[src/rtl/montre_sysid_reader.sv]
// ============================================================================
// Module  : montre_sysid_reader
// Brief   : Avalon-MM master that reads the sysid ID and timestamp words and
//           compares them with the expected build values.
//           Optional read timeout: define MONTRE_SYSID_READER_TIMEOUT_EN.
// Revision: 1.0 - initial release
// ============================================================================
`default_nettype none

module montre_sysid_reader #(
    parameter logic [31:0] EXPECTED_ID        = 32'h0000_0000,
    parameter logic [31:0] EXPECTED_TIMESTAMP = 32'd1665659394,
    parameter int          TIMEOUT_CYCLES     = 16
) (
    input  logic        clock,
    input  logic        reset,
    input  logic        start,
    output logic        avm_address,
    output logic        avm_read,
    input  logic        avm_waitrequest,
    input  logic        avm_readdatavalid,
    input  logic [31:0] avm_readdata,
    output logic        busy,
    output logic        done,
    output logic [31:0] id_value,
    output logic [31:0] ts_value,
    output logic        id_match,
    output logic        ts_match,
    output logic        timeout_err
);

    typedef enum logic [2:0] {
        S_IDLE    = 3'd0,
        S_RD_ID   = 3'd1,
        S_WAIT_ID = 3'd2,
        S_RD_TS   = 3'd3,
        S_WAIT_TS = 3'd4,
        S_FIN     = 3'd5
    } state_t;

    state_t      r_state;
    state_t      w_next;
    logic        w_in_read;
    logic        w_in_wait;
    logic        w_progress;
    logic        w_timeout;
    logic [31:0] r_id_value;
    logic [31:0] r_ts_value;
    logic        r_id_match;
    logic        r_ts_match;

    assign w_in_read  = (r_state == S_RD_ID)   || (r_state == S_RD_TS);
    assign w_in_wait  = (r_state == S_WAIT_ID) || (r_state == S_WAIT_TS);
    // A response arriving on the accept cycle itself is not progress here.
    assign w_progress = (w_in_read && !avm_waitrequest) ||
                        (w_in_wait && avm_readdatavalid);

`ifdef MONTRE_SYSID_READER_TIMEOUT_EN
    localparam logic [7:0] c_TIMEOUT_LAST = 8'(TIMEOUT_CYCLES - 1);

    logic [7:0] r_cnt;
    logic       r_timeout_err;

    assign w_timeout   = (w_in_read || w_in_wait) && (r_cnt >= c_TIMEOUT_LAST);
    assign timeout_err = r_timeout_err;

    always_ff @(posedge clock) begin
        if (reset) begin
            r_cnt         <= 8'd0;
            r_timeout_err <= 1'b0;
        end else begin
            if ((w_next == S_RD_ID && r_state != S_RD_ID) ||
                (w_next == S_RD_TS && r_state != S_RD_TS)) begin
                r_cnt <= 8'd0;
            end else if ((w_in_read || w_in_wait) && (r_cnt != 8'hFF)) begin
                r_cnt <= r_cnt + 8'd1;
            end
            if (r_state == S_IDLE && start) begin
                r_timeout_err <= 1'b0;
            end else if (w_timeout && !w_progress) begin
                r_timeout_err <= 1'b1;
            end
        end
    end
`else
    assign w_timeout   = 1'b0;
    assign timeout_err = 1'b0;
`endif

    always_ff @(posedge clock) begin
        if (reset) begin
            r_state <= S_IDLE;
        end else begin
            r_state <= w_next;
        end
    end

    always_comb begin
        w_next = r_state;
        case (r_state)
            S_IDLE:    if (start) w_next = S_RD_ID;
            S_RD_ID:   if (w_progress) w_next = S_WAIT_ID;
                       else if (w_timeout) w_next = S_FIN;
            S_WAIT_ID: if (w_progress) w_next = S_RD_TS;
                       else if (w_timeout) w_next = S_FIN;
            S_RD_TS:   if (w_progress) w_next = S_WAIT_TS;
                       else if (w_timeout) w_next = S_FIN;
            S_WAIT_TS: if (w_progress) w_next = S_FIN;
                       else if (w_timeout) w_next = S_FIN;
            S_FIN:     w_next = S_IDLE;
            default:   w_next = S_IDLE;
        endcase
    end

    // Match flags are resolved on the final capture edge so they are valid with done.
    always_ff @(posedge clock) begin
        if (reset) begin
            r_id_value <= 32'd0;
            r_ts_value <= 32'd0;
            r_id_match <= 1'b0;
            r_ts_match <= 1'b0;
        end else begin
            if (r_state == S_IDLE && start) begin
                r_id_match <= 1'b0;
                r_ts_match <= 1'b0;
            end
            if (r_state == S_WAIT_ID && avm_readdatavalid) begin
                r_id_value <= avm_readdata;
            end
            if (r_state == S_WAIT_TS && avm_readdatavalid) begin
                r_ts_value <= avm_readdata;
                r_ts_match <= (avm_readdata == EXPECTED_TIMESTAMP);
                r_id_match <= (r_id_value == EXPECTED_ID);
            end
        end
    end

    assign avm_read    = w_in_read;
    assign avm_address = (r_state == S_RD_TS);
    assign busy        = (r_state != S_IDLE);
    assign done        = (r_state == S_FIN);
    assign id_value    = r_id_value;
    assign ts_value    = r_ts_value;
    assign id_match    = r_id_match;
    assign ts_match    = r_ts_match;

endmodule

`default_nettype wire

[config.mk]
export PLATFORM = asap7
export DESIGN_NAME = montre_sysid_reader
export DESIGN_NICKNAME = d
export VERILOG_FILES = /design/src/rtl/montre_sysid_reader.sv
export SDC_FILE = /design/constraint.sdc
export NUM_CORES = 1
export LEC_CHECK = 0
export BUFFER_PORTS_ARGS = -buffer_cell BUFx2_ASAP7_75t_R
export CORE_ASPECT_RATIO = 0.75
export CORE_MARGIN = 1.2
export CORE_UTILIZATION = 52
export CORNER = BC
export DETAILED_ROUTE_END_ITERATION = 12
export GPL_TIMING_DRIVEN = 1
export PLACE_DENSITY = 0.92
export SETUP_SLACK_MARGIN = 50.0
export SLEW_MARGIN = 20
export SYNTH_ARGS = -nofsm -noshare
export SYNTH_HDL_FRONTEND = slang
export SYNTH_SLANG_ARGS = --single-unit
[constraint.sdc]
# times in ps, capacitances in fF
create_clock -name clock -period 180 [get_ports clock]
set_input_delay 27 -clock clock [delete_from_list [all_inputs] [get_ports clock]]
set_output_delay 27 -clock clock [all_outputs]
set_load 0.5 [all_outputs]
-- Word-level counts from Yosys, hierarchy flattened
Cells that the tools add are included.
- mux-type cells: 9
- eq/ne operators: 11
- reduce and logical (&&, ||, !) cells: 14
- operators with widths (cell ; number):
    $eq 32x31->1 const B ; 1
    $logic_not 32->1 ; 1
    $mux 3 ; 5
    $pmux 3 s5 ; 1
    $ne 2x2->1 const B ; 4
    $eq 3x2->1 const B ; 2
    $eq 3x3->1 const B ; 2
    $logic_and 1x1->1 ; 5
    $reduce_and 5->1 ; 1
    $eq 3x1->1 const B ; 1
    $logic_not 3->1 ; 1
    $logic_or 1x1->1 ; 3
    $mux 1 ; 3
    $reduce_bool 3->1 ; 1
    $ne 2x1->1 const B ; 1
    $reduce_bool 2->1 ; 1
    $logic_not 1->1 ; 1
- logic and storage cells: 39
- output and inout port bits: 71
- flip-flop bits (word level): 69

-- Logic depth before layout (Yosys ltp)
Gate-level depths: netlist (run 1).
- depth after elaboration: 6
- depth in mapped cells: 7
- depth with buffers taken out: 5

-- Worst setup path after synthesis (run 1)
Ideal clock, no wire load.
- path type: register to register
- from: register r_state[2]
- to: register r_id_match (netlist: id_match)
- data required time: 165.0 ps
- arrival: 155.1 ps
- period minus slack after synthesis: 170.1 ps
- cell stages (with the launch flop): 6
- slack: 9.9 ps
- cell sequence: DFFHQNx1 INVx2 AND4x2 BUFx6f AND5x1 OR2x2
- word-level cells in the longest chain between the ends: 3
- elaborated cells between the ends (all ways): 6
- classes of those cells: eq/ne (1); mux (1); reduce/logical (4)
- RTL lines (item ; RTL line ; source):
    start: declaration ; 41 ; state_t r_state;
    start signal: assignment ; 94 ; r_state <= w_next;
    $eq 3x3->1 or $logic_not 3->1 (tied branches) ; 130, 123 ;
    $logic_and 1x1->1 (on tied branches) ; 130, 123 ;
    $mux 1 or $reduce_bool 2->1 (tied branches) ; -- ;
    end signal: assignment ; 133 ; r_id_match <= (r_id_value == EXPECTED_ID);
    end: declaration ; 49 ; logic r_id_match;
Parallel ways exist; a longest one is shown, timed or not.
A chain may end at the register's enable or synchronous reset.

-- Worst setup path in the final report (run 1)
- from: register r_state[0]
- to: register r_id_value[22] (netlist: id_value[22])
- word-level cells in the longest chain between the ends: 2
- RTL lines (item ; RTL line ; source):
    $eq 3x2->1 ; 127 ; if (r_state == S_WAIT_ID && avm_readdatavalid) begin
    $logic_and 1x1->1 ; 127 ;
    end signal: assignment ; 128 ; r_id_value <= avm_readdata;
    end: declaration ; 47 ; logic [31:0] r_id_value;
No other way between the ends.

==> results of run 1 <==
-- how the worst max path moves through the flow --
| stage | start | slack (ps) | depth (start not counted) | to |
|---|---|---|---|---|
| after floorplan | r_state[2] | 14 | 6 | id_value[9] |
| final | r_state[0] | 1 | 7 | id_value[22] |
| after CTS | r_state[2] | 5 | 4 | busy |
| after global routing | r_state[0] | -3 | 7 | id_value[22] |
| after detailed placement | r_state[0] | 12 | 5 | id_value[25] |
| after global placement | r_state[0] | 15 | 5 | id_value[25] |
-- cell usage after synthesis --
cell type / n
BUFx4f: 3
INVx4: 1
OA211x2: 63
OAI21x1: 2
DFFHQNx1: 69
TIELOx1: 1
AND3x1: 6
OR3x1: 2
OR4x1: 8
AO21x1: 2
BUFx12f: 3
BUFx6f: 4
INVx2: 1
AND2x2: 4
AND5x1: 3
NAND2x1: 34
OR5x1: 3
AO22x1: 1
BUFx3: 2
AND4x2: 1
AOI21x1: 1
OA21x2: 2
BUFx2: 11
OR2x2: 32
AND4x1: 9
INVx1: 79
-- layout make-up --
cell class | instances | area [um^2] | area share (%)
timing repair buffer | 223 | 19.7 | 29.7
sequential | 69 | 20.1 | 30.4
inverter | 81 | 3.63 | 5.47
clock buffer | 16 | 2.10 | 3.16
multi-input combinational | 173 | 19.1 | 28.8
tap | 56 | 1.63 | 2.46
tie | 1 | 0.0437 | 0.0659
-- cells by family after synthesis --
kind of cell           Yosys count  synth area share (%)
other                            1                0.0993
buffers and inverters          104                  14.3
AO/OA/AOI/OAI                   71                  18.6
AND/OR/NAND/NOR                102                  21.3
flip-flops                      69                  45.7
-- sequential cells by signal, indices dropped and copies added, names as in the netlist --
name      flops
id_value     32
ts_value     32
r_state       3
id_match      1
ts_match      1
-- repair_timing --
item | CTS | global route
resized for setup | 90 | 32
pin swaps | 5 | 8
setup endpoints to repair | 137 | 137
endpoints found under the hold margin | 17 | 43
setup buffers | 39 | 23
hold buffers | 12 | 23
cloned | 5 | 2
-- power by group --
group	internal [mW]	total (mW)	switching, mW
logic	0.125	0.214	0.0890
registers	0.598	0.609	0.0118
clock network	0.285	0.494	0.209
total	1.01	1.32	0.310
-- per-stage QoR --
step | hold WS (ps) | utilization (%) | instances
after global routing | 4.03 | 82.9 | 619
after CTS | 0.0553 | 76.0 | 571
after detailed placement | 40.0 | 65.3 | 499
final | 7.86 | 82.9 | 619
after global placement | 40.0 | 65.3 | 499
after floorplan | 21.7 | - | 347
-- routing by layer --
metal / up-vias / share of wire (%) / GRT usage [%]
M3: 342 / 49 / 20.2
M2: 2091 / 33 / 22.4
M6: 0 / 0 / 0
M5: 0 / 4.2 / 3.39
M4: 59 / 14 / 5.52
M7: - / 0 / 0
M1: 1557 / - / -
-- worst max-delay path, cell delays in order, from the launching register on --
cell and delay [ps]:
DFFHQNx2 47, BUFx6f 16, INVx4 5, OR4x2 36, BUFx3 18, BUFx12f 14, NAND2x2 10, OA211x2 20
==> results_dict.tcl, run 1 <==
set metrics [dict create \
    grt_pass1_vias 3725 \
    grt_pass1_wl_mm 1.80 \
    fillers 290 \
    synth.net_count 384 \
    leakagePower_nw 54.0 \
    setup_slack_ps 1.21 \
    p_total_mw 1.32 \
    clock_skew_ps 3.81 \
    dp_slack_ps 12.3 \
    grt_overflow_total 0 \
    area_growth_pct 50.6 \
    yosys_register_bits 69 \
    htreeDepth 3 \
    crit_arrival_ps 217 \
    routed_wl_mm 1.30 \
    clock-sinks 69 \
    vdd_drop_max_mv 8.62 \
    root_buffer "BUFx2" \
    syn_area_um2 44.0 \
    ys_seq_area_share_pct 45.7 \
    place_area_um2 52.2 \
    rsz0062_at_grt "true" \
    reg2regPathDepth 7 \
    num_rows 28 \
    gp_congestion 0.609 \
    grt_max_degree 29 \
    slew_headroom_pct 85.2 \
    cts_inserted_buffers 9 \
    cap_violations 0 \
    diodes 0 \
    cts_tree "built" \
    final_antenna_net_count 0 \
    drive_above_1_share_pct 65.7 \
    syn_inst 347 \
    m4_wirelength_um 177 \
    synth_top_area_share_pct 45.7 \
    tns_ps 0 \
    ios 108 \
    r2r_end "id_value[22]" \
    critical_path_required_ps 219 \
    status "complete, no violations" \
    r2r_start "r_state[0]" \
    wl_per_cell_um 2.09 \
    hp-start "avm_readdata[23]" \
    r2r_setup_slack_ps 1 \
    crit_path_start_kind "register" \
    io_buffers 106 \
    synth_top_cell_by_area "DFFHQNx1" \
    path_class "reg2reg" \
    worstSkewPairLatency_ps 47 \
    hold_path.class "in2reg" \
    coreArea_um2 80.0 \
    hold_violations 0 \
    min_period_over_period_pct 99.3 \
    place_hpwl_um 752 \
    cts.path.max_buffers 2 \
    min_to "ts_value[23]" \
    layout_commonest_cell "BUFx3" \
    worstSetupEndpointType "register" \
    drc 0 \
    die_area_um2 135 \
    synth_cell_types 26 \
    clock.fmax_mhz 5590 \
    detail_route.iter0.violations 40 \
    p_per_area_mw_per_mm2 19900 \
    wl_m2_um 427 \
    fin_crit_ps 179 \
    clkTransAtPathRegs_ps 25 \
    dr.pass1.iters 4 \
    wl_m3_um 635 \
    slew_viol_final 0 \
    synth_area_per_cell_um2 0.127 \
    vias 4049 \
    finalSetupViolations 0 \
    die_w_um 13.0 \
    start_util_pct 55.0 \
    synth.area.top_cells "DFFHQNx1 (46%), OA211x2 (17%), INVx1 (7.8%)" \
    die_height_um 10.4 \
    critical_path.max_fanout 8 \
    grt_usage_pct 10.5 \
    final_area_um2 66.3 \
    hold_depth 3 \
    most-common-layout-cells "BUFx3 (135), BUFx2 (82), INVx1 (77)" \
    yosys_warnings 1 \
    final_net_count 595 \
    vias_per_cell 6.54 \
    worstMarginPinSlew_ps 47.4 \
]
Power figures use the tool's default switching activity.
==> run 2, diff against run 1 <==
--- a/config.mk
+++ b/config.mk
@@ -8,11 +8,11 @@
 export BUFFER_PORTS_ARGS = -buffer_cell BUFx2_ASAP7_75t_R
 export CORE_ASPECT_RATIO = 0.75
 export CORE_MARGIN = 1.2
-export CORE_UTILIZATION = 52
+export CORE_UTILIZATION = 35
 export CORNER = BC
 export DETAILED_ROUTE_END_ITERATION = 12
 export GPL_TIMING_DRIVEN = 1
-export PLACE_DENSITY = 0.92
+export PLACE_DENSITY = 0.7
 export SETUP_SLACK_MARGIN = 50.0
 export SLEW_MARGIN = 20
 export SYNTH_ARGS = -nofsm -noshare
==> run 2 against run 1 <==
- worst setup slack better by 3.0 ps
- sequential power about the same
- combinational power down 6%
- count of clock-buffer cells in the layout down 4
- hold slack worse by 5.9 ps
- final cell count down 0.32%
==> results_dict.tcl, run 2 (synthesis results as in run 1) <==
set metrics [dict create \
    detail_route.iter0.violations 63 \
    post-place-cells 519 \
    p_seq_share_pct 46.3 \
    vdd_drop_max_mv 6.49 \
    num_rows 35 \
    pwr-share-comb_pct 15.3 \
    hold_path.class "in2reg" \
    slew_viol_final 0 \
    tns_ps 0 \
    ios 108 \
    clock.fmax_mhz 5690 \
    power_frac_clock_pct 38.4 \
    coreArea_um2 122 \
    grt_usage_pct 7.83 \
    p_switching_mw 0.320 \
    dr.pass1.iters 4 \
    crit_path_start_kind "register" \
    grt_max_degree 19 \
    diodes 0 \
    cap_violations 0 \
    grt_pass1_vias 3661 \
    clock_skew_ps 2.53 \
    min_period_over_period_pct 97.7 \
    setup.worst_path.start "r_state[1]" \
    worstSkewPairLatency_ps 47 \
    routed_wl_mm 1.22 \
    path_class "reg2reg" \
    io_buffers 106 \
    place_hpwl_um 822 \
    reg2regPathDepth 6 \
    status "complete, no violations" \
    root_buffer "BUFx4" \
    drive_above_1_share_pct 62.7 \
    cts.path.max_buffers 2 \
    worstMarginPinSlew_ps 56.2 \
    swShare_pct 24.3 \
    leakagePower_nw 52.1 \
    gp_congestion 0.556 \
    htreeDepth 3 \
    area_growth_pct 47.4 \
    rsz0062_at_grt "true" \
    final_antenna_net_count 0 \
    hold_violations 0 \
    fin_cells 617 \
    wl_per_cell_um 1.98 \
    r2r_setup_slack_ps 4 \
    most-common-layout-cells "BUFx3 (120), INVx1 (77), BUFx2 (69), DFFHQNx1 (69), OA211x2 (63)" \
    vias_per_cell 6.42 \
    die_height_um 12.1 \
    vias 3961 \
    crit_arrival_ps 215 \
    hp-start "avm_readdata[9]" \
    crit_path_end "id_value[4]" \
    cts_tree "built" \
    fin_crit_ps 176 \
    r2r_start "r_state[1]" \
    start_util_pct 36.1 \
    die_area_um2 186 \
    finalSetupViolations 0 \
    final_net_count 580 \
    die_w_um 15.4 \
    drc 0 \
    r2r_end "id_value[4]" \
    clock-sinks 69 \
    critical_path_required_ps 219 \
    cts_inserted_buffers 9 \
    grt_overflow_total 0 \
    whs_ps 1.97 \
    worstSetupEndpointType "register" \
    layout_commonest_cell "BUFx3" \
    p_per_area_mw_per_mm2 20300 \
    slew_headroom_pct 82.4 \
    power.internal_mw 0.998 \
    grt_pass1_wl_mm 1.84 \
    critical_path.max_fanout 5 \
    clkTransAtPathRegs_ps 19 \
]
## run 2: cell count changes in the layout (fill, tap and decap cells not counted), moves of 2 or more
| cell | change |
|---|---|
| BUFx2 | -13 |
| BUFx4f | -4 |
| NAND2x2 | -11 |
| BUFx6f | +5 |
| BUFx4 | +9 |
| NAND2x1 | +11 |
| INVx5 | +2 |
| BUFx3 | -15 |
## run 2: cell type report
| cell class | instances | area [um^2] |
|---|---|---|
| timing repair buffer | 207 | 18.4 |
| tap | 70 | 2.04 |
| clock inverter | 3 | 0.277 |
| inverter | 81 | 3.63 |
| sequential | 69 | 20.1 |
| clock buffer | 12 | 1.82 |
| fill | 604 | 57.0 |
| tie | 1 | 0.0437 |
| multi-input combinational | 174 | 18.6 |
## run 2: timing repair
action,4_1_cts,5_1_grt
resized for setup,105,13
setup endpoints to repair,137,137
hold endpoints to repair,11,30
pin swaps,32,6
setup buffers,35,8
cloned,12,0
hold buffers,9,19
## run 2: layer usage
layer / routed length [um] / global-route usage [%] / up-vias
M5: 61 / 2.93 / 0
M3: 534 / 13.8 / 299
M1: - / - / 1529
M7: 0 / 0 / -
M4: 156 / 3.88 / 73
M2: 472 / 18.1 / 2060
M6: 0 / 0 / 0
## run 2: per-stage QoR
stage | area, um^2 | util [%] | worst slack, ps | total power [mW]
6_report | 64.9 | 53.2 | 4.20 | 1.32
5_1_grt | 64.9 | 53.2 | -0.280 | 1.34
4_1_cts | 62.1 | 50.9 | 3.34 | 1.30
3_5_place_dp | 53.2 | 43.6 | 12.0 | 0.777
3_3_place_gp | 53.2 | 43.6 | 14.1 | 0.776
2_1_floorplan | 44.3 | - | 13.9 | 0.726
## run 2: worst min-delay path by stage
stage                        end  cells past startpoint
floorplan             r_state[2]                      1
global placement      r_state[2]                      2
detailed placement    r_state[2]                      2
CTS                 ts_value[24]                      2
global route         id_value[9]                      2
finish               ts_value[9]                      2
## run 2: worst max-delay path, cell delays in order, from the launching register on
cell      delay (ps)
DFFHQNx1          43
BUFx3             19
BUFx3             13
OR4x2             41
BUFx6f            22
NAND2x2            9
OA211x2           20
## run 2: power groups by stage
| stage | sequential (mW) | clock, mW | combinational [mW] |
|---|---|---|---|
| 3_3_place_gp | 0.635 | 0 | 0.141 |
| 6_report | 0.611 | 0.506 | 0.201 |
| 4_1_cts | 0.611 | 0.506 | 0.183 |
| 2_1_floorplan | 0.632 | 0 | 0.0940 |
| 5_1_grt | 0.611 | 0.524 | 0.210 |
| 3_5_place_dp | 0.635 | 0 | 0.142 |
